==> config.mk <==
export PLATFORM = ihp-sg13g2
export DESIGN_NAME = fpu_addsub_arbiter
export DESIGN_NICKNAME = d
export VERILOG_FILES = /design/src/rtl/fpu_addsub_arbiter.sv
export SDC_FILE = /design/constraint.sdc
export NUM_CORES = 1
export LEC_CHECK = 0
export BUFFER_PORTS_ARGS = -buffer_cell sg13g2_buf_2
export CAP_MARGIN = 15
export CELL_PAD_IN_SITES_DETAIL_PLACEMENT = 1
export CELL_PAD_IN_SITES_GLOBAL_PLACEMENT = 1
export CORE_AREA = 22 22 196 164
export CTS_CLUSTER_SIZE = 8
export DETAILED_ROUTE_END_ITERATION = 6
export DIE_AREA = 0 0 218 186
export PLACE_DENSITY = 0.84
export SYNTH_ARGS = -nofsm -noshare
export SYNTH_HDL_FRONTEND = slang
export SYNTH_SLANG_ARGS = --single-unit
export TNS_END_PERCENT = 5
==> constraint.sdc <==
create_clock -name clk -period 3.8 [get_ports clk]
set_clock_uncertainty 0.2 [all_clocks]
set_input_delay 0.57 -clock clk [delete_from_list [all_inputs] [get_ports clk]]
set_output_delay 0.57 -clock clk [all_outputs]
set_load 0.1 [all_outputs]
==> src/rtl/fpu_addsub_arbiter.sv <==
// Round-robin arbiter sharing one multi-cycle FP add/sub unit (start/done handshake) among NREQ requesters.
// Optional watchdog abort is built when FPU_ARB_WDOG_EN is defined.
module fpu_addsub_arbiter #(
   parameter int NREQ    = 2,
   parameter int TIMEOUT = 32
) (
   input  logic              clk,
   input  logic              rst,
   input  logic [NREQ-1:0]   req_valid,
   output logic [NREQ-1:0]   req_ready,
   input  logic [NREQ*32-1:0] req_a,
   input  logic [NREQ*32-1:0] req_b,
   input  logic [NREQ-1:0]   req_sel,
   output logic [NREQ-1:0]   rsp_valid,
   output logic [31:0]       rsp_result,
   output logic              rsp_err,
   output logic              fpu_start,
   output logic [31:0]       fpu_a,
   output logic [31:0]       fpu_b,
   output logic              fpu_sel,
   input  logic [31:0]       fpu_result,
   input  logic              fpu_done,
   input  logic              fpu_busy
);

   localparam int IW = (NREQ > 1) ? $clog2(NREQ) : 1;

   typedef enum logic [2:0] {S_IDLE, S_ISSUE, S_WAIT, S_RESP, S_DRAIN} state_t;

   state_t          state_reg;
   logic [IW-1:0]   last_reg;
   logic [IW-1:0]   g_reg;
   logic [IW-1:0]   grant_idx;
   logic [NREQ-1:0] grant;
   logic            found;
   logic            handshake;
   logic [NREQ-1:0] rsp_valid_reg;
   logic [31:0]     rsp_result_reg;
   logic            fpu_start_reg;
   logic [31:0]     fpu_a_reg;
   logic [31:0]     fpu_b_reg;
   logic            fpu_sel_reg;
   logic [31:0]     a_arr [NREQ];
   logic [31:0]     b_arr [NREQ];

   generate
      for (genvar gi = 0; gi < NREQ; gi++) begin : g_slice
         assign a_arr[gi] = req_a[32*gi +: 32];
         assign b_arr[gi] = req_b[32*gi +: 32];
      end
   endgenerate

   // Search starts one past the last winner and wraps, so the last winner has lowest priority.
   always_comb begin
      logic [IW-1:0] idx;
      grant     = '0;
      grant_idx = '0;
      found     = 1'b0;
      idx       = '0;
      for (int i = 1; i <= NREQ; i++) begin
         idx = IW'((int'(last_reg) + i) % NREQ);
         if (!found && req_valid[idx]) begin
            grant[idx] = 1'b1;
            grant_idx  = idx;
            found      = 1'b1;
         end
      end
   end

   // A stale done in IDLE blocks grants until the unit is truly idle.
   assign req_ready = (state_reg == S_IDLE && !rst && !fpu_done) ? grant : '0;
   assign handshake = |(req_valid & req_ready);

`ifdef FPU_ARB_WDOG_EN
   localparam int CW = $clog2(TIMEOUT + 1);
   logic [CW-1:0] wdog_cnt_reg;
   logic          rsp_err_reg;
   assign rsp_err = rsp_err_reg;
`else
   assign rsp_err = 1'b0;
`endif

   always_ff @(posedge clk) begin
      if (rst) begin
         state_reg      <= S_IDLE;
         last_reg       <= IW'(NREQ - 1);
         g_reg          <= '0;
         rsp_valid_reg  <= '0;
         rsp_result_reg <= '0;
         fpu_start_reg  <= 1'b0;
         fpu_a_reg      <= '0;
         fpu_b_reg      <= '0;
         fpu_sel_reg    <= 1'b0;
`ifdef FPU_ARB_WDOG_EN
         wdog_cnt_reg   <= '0;
         rsp_err_reg    <= 1'b0;
`endif
      end else begin
         rsp_valid_reg <= '0;
`ifdef FPU_ARB_WDOG_EN
         rsp_err_reg   <= 1'b0;
`endif
         case (state_reg)
            S_IDLE: begin
               if (handshake) begin
                  fpu_a_reg   <= a_arr[grant_idx];
                  fpu_b_reg   <= b_arr[grant_idx];
                  fpu_sel_reg <= req_sel[grant_idx];
                  g_reg       <= grant_idx;
                  last_reg    <= grant_idx;
                  state_reg   <= S_ISSUE;
               end
            end
            S_ISSUE: begin
               fpu_start_reg <= 1'b1;
`ifdef FPU_ARB_WDOG_EN
               wdog_cnt_reg  <= '0;
`endif
               state_reg     <= S_WAIT;
            end
            S_WAIT: begin
               if (fpu_done) begin
                  rsp_result_reg <= fpu_result;
                  fpu_start_reg  <= 1'b0;
                  rsp_valid_reg  <= NREQ'(1) << g_reg;
                  state_reg      <= S_RESP;
               end
`ifdef FPU_ARB_WDOG_EN
               else if (wdog_cnt_reg == CW'(TIMEOUT - 1)) begin
                  rsp_result_reg <= 32'h7FC0_0000;
                  rsp_err_reg    <= 1'b1;
                  fpu_start_reg  <= 1'b0;
                  rsp_valid_reg  <= NREQ'(1) << g_reg;
                  state_reg      <= S_DRAIN;
               end else begin
                  wdog_cnt_reg <= wdog_cnt_reg + 1'b1;
               end
`endif
            end
            S_RESP:  state_reg <= S_DRAIN;
            // Wait for done to fall so the next start is not absorbed by the unit's done-hold.
            S_DRAIN: if (!fpu_done) state_reg <= S_IDLE;
            default: state_reg <= S_IDLE;
         endcase
      end
   end

   assign rsp_valid  = rsp_valid_reg;
   assign rsp_result = rsp_result_reg;
   assign fpu_start  = fpu_start_reg;
   assign fpu_a      = fpu_a_reg;
   assign fpu_b      = fpu_b_reg;
   assign fpu_sel    = fpu_sel_reg;

   a_ready_onehot: assert property (@(posedge clk) disable iff (rst) $onehot0(req_ready));
   a_idle_unit_free: assert property (@(posedge clk) disable iff (rst)
      (state_reg == S_IDLE) |-> !fpu_busy);

endmodule
==> impl_summary.log, run 1 <==
INFO  metric critPathLaunchType = input pin
INFO  metric area_growth_syn_to_layout = 44.0%
INFO  metric metal2_length = 15300 um
INFO  metric critical_path_class = in -> out
INFO  metric violated_checks = max-fanout violations
INFO  metric postRouteAntennaNets = 0
INFO  metric globalRoute.totalOverflow = 0
INFO  metric post_syn_instances = 553
INFO  metric slew_headroom = 0.814
INFO  metric cts-buffers-inserted = 17
INFO  metric synthesis.area = 9010 um^2
INFO  metric yosys.cell_types.count = 24
INFO  metric remaining_drc_errors = 0
INFO  metric dpl.hpwl = 23800 um
INFO  metric worst-path-max-fanout = 5
INFO  metric tapCellCount = 0
INFO  metric crit_arrival = 1.56 ns
INFO  metric die_height = 186 um
INFO  metric seq_area = 5140 um^2
INFO  metric first_global_vias = 5497
INFO  metric finalCritPeriodShare = 0.614
INFO  metric cts_post_setup_buffers_inserted = 0
INFO  metric io_pins = 271
INFO  metric grt_first_pass_wirelength = 41200 um
INFO  metric floorplan.initialDensity = 0.371
INFO  metric tns = 0 ns
INFO  metric power.ir.vdd_worst = 3.45 mV
INFO  metric detailedPlace.worstSlack = 1.46 ns
INFO  metric final.min_clock_period = 2.33 ns
INFO  metric metal3_wirelength = 12700 um
INFO  metric detail_route.first_pass.iterations = 4
INFO  metric cts_root_buf = sg13g2_buf_8
INFO  metric dr_total_vias = 5021
INFO  metric data_required_time_of_the_critical_path = 3.03 ns
INFO  metric tritoncts = built
INFO  metric fmax = 429 MHz
INFO  metric topRoutingLayerUsed = Metal4
INFO  metric share_of_final_layout_standard_cells_stronger_than_drive_strength_1 = 0.297
INFO  metric route.detailed.wl_per_inst = 29.3 um
INFO  metric floorplan.die.width = 218 um
INFO  metric pin_count_of_the_biggest_net_entering_global_routing = 17
INFO  metric clk_path_buf_depth = 2
INFO  metric finalMaxSlewViolations = 0
INFO  metric timing.critical_path.to_type = output port
INFO  metric numPortBuffers = 268
INFO  metric wl_metal4 = 207 um
INFO  metric worst_margin_pin_slew = 0.466 ns
INFO  metric power_leakage = 683 nW
INFO  metric place.gp.congestion = 0.620
INFO  metric holdBufCountCts = 0
INFO  metric yosys_warning_total = 1
INFO  metric clkTransAtPathRegs = 0.03 ns
INFO  metric fanout_violations = 1
INFO  metric drt_iter0_drcs = 162
INFO  metric placement.cell_area = 12200 um^2
INFO  metric power-per-cell-area = 250 nW/um^2
INFO  metric core_region_area = 24300 um^2
INFO  metric synth.yosys.seq_area_share = 0.571
INFO  metric post_cts_resized = 0
INFO  metric number_of_synthesized_register_bits = 105
INFO  metric detail_route.wirelength = 28300 um
INFO  metric htree_levels = 4
INFO  metric finalSetupViolCount = 0
INFO  metric worst_skew_pair_later_pin_latency = 0.30 ns
INFO  metric global_route.usage.total = 0.0921
INFO  metric antenna-diode-count = 0
INFO  metric filler_cell_count = 1749
INFO  metric outcome = finished with violations
INFO  metric avgViaCountPerCell = 5.21
INFO  metric area_of_the_multi_input_gates = 3350 um^2
INFO  metric finalHoldViolCount = 0
INFO  metric worst_hold_path_type = reg -> reg
INFO  metric rsz_0062_raised_after_global_routing = false
INFO  metric antenna_found_initial = 0
INFO  metric placement_rows = 37
INFO  metric timing.final.ws_setup = 1.47 ns
INFO  metric floorplan.die_area = 40500 um^2
INFO  metric finish.instance_area = 13000 um^2
INFO  metric cts_num_sinks = 105
INFO  metric post_synth.cell_area_avg = 16.3 um^2
INFO  metric num-nets-final = 1127
INFO  metric max_cap_viol_count = 0
[per-stage QoR]
step	util	instances	hold WS [ns]	total power [mW]
final	0.534	964	0.0697	3.24
after CTS	0.534	964	0.0736	3.26
after floorplan	-	657	0.0496	2.10
after global placement	0.501	940	0.0705	2.28
after global routing	0.534	964	0.0894	3.35
after detailed placement	0.501	940	0.0661	2.29
[cell usage after synthesis]
library cell     number  area (um^2)
sg13g2_tiehi          1         7.26
sg13g2_or2_1          1         9.07
sg13g2_nand3b_1       1         12.7
sg13g2_or4_1          1         14.5
sg13g2_nand3_1        1         9.07
sg13g2_nor2b_1        6         54.4
sg13g2_and2_1         4         36.3
sg13g2_a21oi_1      163         1480
sg13g2_nand2_1      133          965
sg13g2_nand2b_1       1         9.07
sg13g2_o21ai_1       67          608
sg13g2_buf_8          4         94.3
sg13g2_nor4_2         1         21.8
sg13g2_inv_1          1         5.44
sg13g2_nor2_1         5         36.3
sg13g2_dfrbpq_1     105         5140
sg13g2_a22oi_1        3         32.5
sg13g2_xnor2_1        1         14.5
sg13g2_buf_1         28          203
sg13g2_and3_1         1         12.7
sg13g2_buf_2         17          154
sg13g2_tielo          1         7.26
sg13g2_buf_4          3         43.5
sg13g2_nor3_1         4         36.3
[cell families (layout without fill, tap and decap cells)]
kind of cell	count (synthesis)	count (layout)	synth area share
compound gates	233	233	0.235
buf+inv	53	360	0.0556
xor+xnor	1	1	0.00161
simple gates	159	159	0.135
flops	105	105	0.571
other cells	2	106	0.00161
[layout make-up]
cell class | instances | share of cell area
inverter | 1 | 0.000420
clock inverter | 7 | 0.00294
sequential | 105 | 0.396
timing repair buffer | 335 | 0.225
multi-input combinational | 393 | 0.258
clock buffer | 17 | 0.0578
tie | 106 | 0.0593
[critical path, cell delays in order]
cell	delay, ns
sg13g2_buf_2	0.08
sg13g2_buf_1	0.12
sg13g2_buf_1	0.13
sg13g2_nor3_1	0.16
sg13g2_nand3_1	0.17
sg13g2_nor2_1	0.09
sg13g2_buf_2	0.23
[report_power, final]
group	internal, mW	switching [mW]
sequential	1.61	0.0308
combinational	0.147	0.483
clock	0.636	0.335
total	2.39	0.848
[final timing paths]
| check | from | endpoint | slack, ns | depth (start not counted) |
|---|---|---|---|---|
| min | g_reg$_SDFFE_PP0P_ | rsp_valid[0]$_SDFF_PP0_ | 0.07 | 1 |
| min reg2reg | g_reg$_SDFFE_PP0P_ | rsp_valid[0]$_SDFF_PP0_ | 0.07 | 1 |
| max | rst | req_ready[0] | 1.47 | 7 |
| max reg2reg | state_reg[2]$_SDFFE_PP0P_ | fpu_a[1]$_SDFFE_PP0P_ | 1.90 | 7 |
[cell usage in the layout (no fill, tap or decap)]
master           Yosys  layout
sg13g2_xnor2_1       1       1
sg13g2_nand3_1       1       1
sg13g2_nand3b_1      1       1
sg13g2_buf_1        28      67
sg13g2_buf_16        0      16
sg13g2_buf_8         4       1
sg13g2_a21oi_1     163     163
sg13g2_nor4_2        1       1
sg13g2_o21ai_1      67      67
sg13g2_dfrbpq_1    105     105
sg13g2_nor3_1        4       4
sg13g2_tiehi         1     105
sg13g2_or2_1         1       1
sg13g2_nor2_1        5       5
sg13g2_or4_1         1       1
sg13g2_nor2b_1       6       6
sg13g2_a22oi_1       3       3
sg13g2_inv_1         1       8
sg13g2_tielo         1       1
sg13g2_and2_1        4       4
sg13g2_and3_1        1       1
sg13g2_buf_2        17     268
sg13g2_nand2_1     133     133
sg13g2_nand2b_1      1       1
[metal layers]
metal	global-route usage	vias up
Metal1	-	2686
Metal2	0.229	2295
Metal5	0	-
Metal4	0	0
Metal3	0.149	40
Power figures use the tool's default switching activity.
==> inputs of run 2 (changes only) <==
- CORE_AREA: 22 22 196 164 -> 22 22 211 177
- DIE_AREA: 0 0 218 186 -> 0 0 233 199
- PLACE_DENSITY: 0.84 -> 0.75
- clock period: 3.8 -> 1.9 ns (I/O delays scaled with it)
==> impl_summary.log, run 2 (synthesis gave the netlist of run 1 again) <==
INFO  metric outcome = finished with violations
INFO  metric violated_checks = max-fanout violations
INFO  metric finalCritPeriodShare = 0.959
INFO  metric timing.final.ws_setup = 0.0774 ns
INFO  metric area_growth_syn_to_layout = 71.0%
INFO  metric power_leakage = 826 nW
INFO  metric floorplan.die_area = 46400 um^2
INFO  metric detail_route.wirelength = 34700 um
INFO  metric final.min_clock_period = 1.82 ns
INFO  metric metal3_wirelength = 13900 um
INFO  metric critical_path.cell_chain = or2_1 > or4_1 > buf_2 > buf_1 > a21oi_1 > a21oi_1 > dlygate4sd3_1
INFO  metric wl_metal4 = 826 um
INFO  metric die_height = 199 um
INFO  metric place.gp.congestion = 0.611
INFO  metric worst_hold_path_type = in -> reg
INFO  metric power-per-cell-area = 440 nW/um^2
INFO  metric regToRegStartpoint = state_reg[0]$_SDFFE_PP0P_
INFO  metric timing.hold.worst_path_depth = 3
INFO  metric antenna-diode-count = 0
INFO  metric layout.cells.most_common = sg13g2_buf_2
INFO  metric numPortBuffers = 268
INFO  metric cellInternalPower = 5.02 mW
INFO  metric max_cap_viol_count = 0
INFO  metric crit_arrival = 1.80 ns
INFO  metric tritoncts = built
INFO  metric power_frac_seq = 0.485
INFO  metric critPathTopFamily = buffers and inverters
INFO  metric seq_area = 5150 um^2
INFO  metric avgViaCountPerCell = 5.34
INFO  metric placement_rows = 40
INFO  metric critical_path_class = reg -> reg
INFO  metric finalMaxSlewViolations = 0
INFO  metric tns = 0 ns
INFO  metric path_buf_inv = 3
INFO  metric drt_iter0_drcs = 331
INFO  metric hp-start = req_a[6]
INFO  metric slew_headroom = 0.878
INFO  metric cts-buffers-inserted = 17
INFO  metric detail_route.first_pass.iterations = 4
INFO  metric share_of_final_layout_standard_cells_stronger_than_drive_strength_1 = 0.274
INFO  metric postRouteAntennaNets = 0
INFO  metric cts_root_buf = sg13g2_buf_8
INFO  metric io_pins = 271
INFO  metric clockPowerShare = 0.285
INFO  metric cpMostUsedCell = sg13g2_a21oi_1
INFO  metric first_global_vias = 6356
INFO  metric power_switching_share = 0.261
INFO  metric floorplan.initialDensity = 0.316
INFO  metric htree_levels = 4
INFO  metric rsz_0062_raised_after_global_routing = false
INFO  metric num-nets-final = 1274
INFO  metric worst_skew_pair_later_pin_latency = 0.30 ns
INFO  metric pin_count_of_the_biggest_net_entering_global_routing = 17
INFO  metric netSwitchingPower = 1.77 mW
INFO  metric global_route.usage.total = 0.0983
INFO  metric tapCellCount = 0
INFO  metric route.detailed.wl_per_inst = 31.2 um
INFO  metric metal2_length = 20000 um
INFO  metric power.ir.vdd_worst = 8.97 mV
INFO  metric clkTransAtPathRegs = 0.03 ns
INFO  metric clk_path_buf_depth = 2
INFO  metric detailedPlace.worstSlack = 0.310 ns
INFO  metric antenna_found_initial = 0
INFO  metric timing.critical_path.to_type = register
INFO  metric finalHoldViolCount = 0
INFO  metric dpl.hpwl = 24400 um
INFO  metric data_required_time_of_the_critical_path = 1.88 ns
INFO  metric globalRoute.totalOverflow = 0
INFO  metric fanout_violations = 1
INFO  metric r2r_end = fpu_a[2]$_SDFFE_PP0P_
INFO  metric cts_num_sinks = 105
INFO  metric fmax = 549 MHz
INFO  metric r2r_setup_slack = 0.08 ns
INFO  metric layout.cells.most_common_list = sg13g2_buf_2 (279), sg13g2_a21oi_1 (163), sg13g2_dlygate4sd3_1 (138)
INFO  metric dr_total_vias = 5936
INFO  metric topRoutingLayerUsed = Metal4
INFO  metric remaining_drc_errors = 0
INFO  metric final_layout_worst_hold_slack = 0.0146 ns
INFO  metric worst_margin_pin_slew = 0.306 ns
INFO  metric critPathSlowestCell = sg13g2_dlygate4sd3_1
INFO  metric critPathLaunchType = register
INFO  metric floorplan.die.width = 233 um
INFO  metric area_of_the_multi_input_gates = 3350 um^2
INFO  metric filler_cell_count = 1967
INFO  metric whs_endpoint = fpu_a[6]$_SDFFE_PP0P_
INFO  metric worst-path-max-fanout = 8
INFO  metric design_power_total = 6.79 mW
INFO  metric core_region_area = 28500 um^2
INFO  metric worst-r2r-cell-count = 7
INFO  metric finalSetupViolCount = 0
INFO  metric grt_first_pass_wirelength = 50500 um
INFO  metric share_comb_of_total_power = 0.230
INFO  metric worst_path_largest_cell_delay = 0.39 ns
## run 2: through the flow
stage                      util  cells  instance area [um^2]
after CTS                 0.539   1110                 15400
after floorplan               -    657                  9770
after global placement    0.432    948                 12300
final                     0.540   1111                 15400
after global routing      0.540   1111                 15400
after detailed placement  0.432    948                 12300
## run 2: worst reg2reg max path, delay by kind of cell (launching register included)
| kind | cells | stage delay, ns |
|---|---|---|
| flops | 1 | 0.22 |
| buf+inv | 3 | 0.69 |
| simple gates | 2 | 0.38 |
| compound gates | 2 | 0.22 |
## run 2: power groups by stage
stage / registers, mW / logic, mW / clock network, mW
2_1_floorplan: 3.89 / 0.316 / 0
3_3_place_gp: 3.31 / 1.27 / 0
3_5_place_dp: 3.31 / 1.28 / 0
4_1_cts: 3.29 / 1.51 / 1.98
5_1_grt: 3.30 / 1.64 / 2.06
6_report: 3.29 / 1.56 / 1.94
## run 2: worst max-delay path by stage
stage	startpoint	endpoint	slack (ns)	cells past startpoint
3_3_place_gp	req_valid[0]	fpu_a[14]$_SDFFE_PP0P_	0.35	7
4_1_cts	state_reg[2]$_SDFFE_PP0P_	fpu_a[17]$_SDFFE_PP0P_	0.02	7
3_5_place_dp	req_valid[0]	fpu_a[14]$_SDFFE_PP0P_	0.31	7
5_1_grt	last_reg$_SDFFE_PP1P_	fpu_b[20]$_SDFFE_PP0P_	0.006	7
2_1_floorplan	rst	req_ready[0]	0.08	4
6_report	state_reg[0]$_SDFFE_PP0P_	fpu_a[2]$_SDFFE_PP0P_	0.08	7
## run 2: cell type report
cell class              count  area share
clock inverters             7     0.00247
inverters                   1    0.000353
multi-input cells         393       0.217
clock buffers              17      0.0486
tie cells                 106      0.0499
repair buffers            482       0.347
flip-flops and latches    105       0.334
## run 2: metal layers
layer	vias up	track usage
Metal1	2978	-
Metal2	2838	0.263
Metal3	120	0.143
Metal4	0	0.00250
Metal5	-	0
## run 2: timing repair
item | 4_1_cts | 5_1_grt
hold buffers | 138 | 0
hold endpoints to repair | 96 | 0
resized for setup | 0 | 12
setup endpoints to repair | 0 | 32
setup buffers | 0 | 1
==> inputs of run 3 (changes only) <==
- CORE_AREA: 22 22 211 177 -> 22 22 200 168
- DIE_AREA: 0 0 233 199 -> 0 0 222 190
- PLACE_DENSITY: 0.75 -> 0.8
- clock period: 1.9 -> 1.93 ns (I/O delays scaled with it)
==> impl_summary.log, run 3 (synthesis gave the netlist of run 1 again) <==
INFO  metric io_pins = 271
INFO  metric metal2_length = 19800 um
INFO  metric critical_path.cell_chain = or2_1 > or4_2 > buf_1 > buf_1 > a21oi_1 > a21oi_1 > dlygate4sd3_1
INFO  metric global_route.usage.total = 0.108
INFO  metric filler_cell_count = 1729
INFO  metric wl_metal4 = 1170 um
INFO  metric worst_margin_pin_slew = 0.239 ns
INFO  metric rsz_0062_raised_after_global_routing = false
INFO  metric slew_headroom = 0.905
INFO  metric finalSetupViolCount = 0
INFO  metric antenna-diode-count = 0
INFO  metric worst_hold_path_type = in -> reg
INFO  metric tapCellCount = 0
INFO  metric htree_levels = 4
INFO  metric detail_route.first_pass.iterations = 4
INFO  metric max_cap_viol_count = 0
INFO  metric cts_root_buf = sg13g2_buf_8
INFO  metric power.ir.vdd_worst = 13.2 mV
INFO  metric floorplan.die.width = 222 um
INFO  metric detail_route.wirelength = 35000 um
INFO  metric core_region_area = 25500 um^2
INFO  metric cts-buffers-inserted = 17
INFO  metric critPathLaunchType = register
INFO  metric finish.utilization = 0.598
INFO  metric data_required_time_of_the_critical_path = 1.91 ns
INFO  metric floorplan.die_area = 42200 um^2
INFO  metric pin_count_of_the_biggest_net_entering_global_routing = 17
INFO  metric fmax = 539 MHz
INFO  metric power-per-cell-area = 437 nW/um^2
INFO  metric remaining_drc_errors = 0
INFO  metric design_power_total = 6.67 mW
INFO  metric fanout_violations = 1
INFO  metric post-place-cells = 948
INFO  metric place.gp.congestion = 0.609
INFO  metric share_of_final_layout_standard_cells_stronger_than_drive_strength_1 = 0.280
INFO  metric worst_skew_pair_later_pin_latency = 0.30 ns
INFO  metric dpl.hpwl = 23600 um
INFO  metric worst_path_largest_cell_delay = 0.40 ns
INFO  metric placement_rows = 38
INFO  metric stdcell_count = 1101
INFO  metric cts_num_sinks = 105
INFO  metric final_layout_worst_hold_slack = 0.0133 ns
INFO  metric tritoncts = built
INFO  metric tns = 0 ns
INFO  metric power_leakage = 650 nW
INFO  metric postRouteAntennaNets = 0
INFO  metric finalHoldViolCount = 0
INFO  metric grt_first_pass_wirelength = 50100 um
INFO  metric numPortBuffers = 268
INFO  metric antenna_found_initial = 0
INFO  metric num-nets-final = 1264
INFO  metric critPathSlowestCell = sg13g2_dlygate4sd3_1
INFO  metric die_height = 190 um
INFO  metric final.min_clock_period = 1.85 ns
INFO  metric area_growth_syn_to_layout = 69.4%
INFO  metric layout.cells.most_common = sg13g2_buf_2
INFO  metric globalRoute.totalOverflow = 0
INFO  metric route.detailed.wl_per_inst = 31.8 um
INFO  metric clkTransAtPathRegs = 0.03 ns
INFO  metric clk_path_buf_depth = 2
INFO  metric finalCritPeriodShare = 0.961
INFO  metric worst-path-max-fanout = 8
INFO  metric timing.critical_path.to_type = register
INFO  metric metal3_wirelength = 14000 um
INFO  metric dr_total_vias = 5903
INFO  metric outcome = finished with violations
INFO  metric crit_arrival = 1.84 ns
INFO  metric critical_path_class = reg -> reg
INFO  metric violated_checks = max-fanout violations
INFO  metric finalMaxSlewViolations = 0
INFO  metric avgViaCountPerCell = 5.36
INFO  metric layout.cells.most_common_list = sg13g2_buf_2 (279), sg13g2_a21oi_1 (163), sg13g2_nand2_1 (133)
INFO  metric first_global_vias = 6168
INFO  metric drt_iter0_drcs = 316
INFO  metric floorplan.initialDensity = 0.353
-- run 3: cell count changes in the layout (fill, tap and decap cells not counted), sizes merged --
cell / before / now
dlygate4sd3: 138 / 127
buf: 361 / 362
-- run 3: area by class of cell --
cell class,instances,area (um^2),area share
multi-input cells,393,3350,0.220
clock inverters,7,38.1,0.00250
flip-flops and latches,105,5140,0.337
clock buffers,17,749,0.0491
inverters,1,5.44,0.000357
tie cells,106,769,0.0504
repair buffers,472,5200,0.341
-- run 3: critical path, delay by kind of cell, from the launching register on --
kind            cells  cell delay (ns)
simple gates        2             0.42
buf+inv             3             0.72
compound gates      2             0.18
flops               1             0.22
-- run 3: where the power goes --
group | internal [mW] | switching (mW)
Clock | 1.25 | 0.659
Combinational | 0.495 | 1.02
Sequential | 3.17 | 0.0664
Total | 4.92 | 1.74
-- run 3: what timing repair did --
item / in CTS / in global routing
hold buffers: 124 / 3
endpoints found under the setup margin: 0 / 22
hold endpoints to repair: 96 / 3
resized for setup: 0 / 8
setup buffers: 0 / 2
-- run 3: layer usage --
layer / up-vias / part of all wire / GRT usage
Metal5: - / 0 / 0
Metal4: 0 / 0.033 / 0.00389
Metal3: 167 / 0.40 / 0.154
Metal2: 2777 / 0.57 / 0.291
Metal1: 2959 / - / -
-- run 3: worst paths after layout --
check | to | slack, ns | startpoint | depth (start not counted)
setup / recovery | fpu_b[8]$_SDFFE_PP0P_ | 0.08 | state_reg[2]$_SDFFE_PP0P_ | 7
hold / removal | fpu_b[2]$_SDFFE_PP0P_ | 0.01 | req_b[2] | 3
setup reg to reg | fpu_b[8]$_SDFFE_PP0P_ | 0.08 | state_reg[2]$_SDFFE_PP0P_ | 7
hold reg to reg | rsp_valid[0]$_SDFF_PP0_ | 0.08 | g_reg$_SDFFE_PP0P_ | 1
-- run 3: per-stage QoR --
| step | cell area (um^2) | setup WS, ns |
|---|---|---|
| after floorplan | 9770 | 0.106 |
| after global routing | 15300 | 0.00670 |
| after detailed placement | 12400 | 0.347 |
| final | 15300 | 0.0751 |
| after global placement | 12400 | 0.364 |
| after CTS | 15200 | 0.0437 |
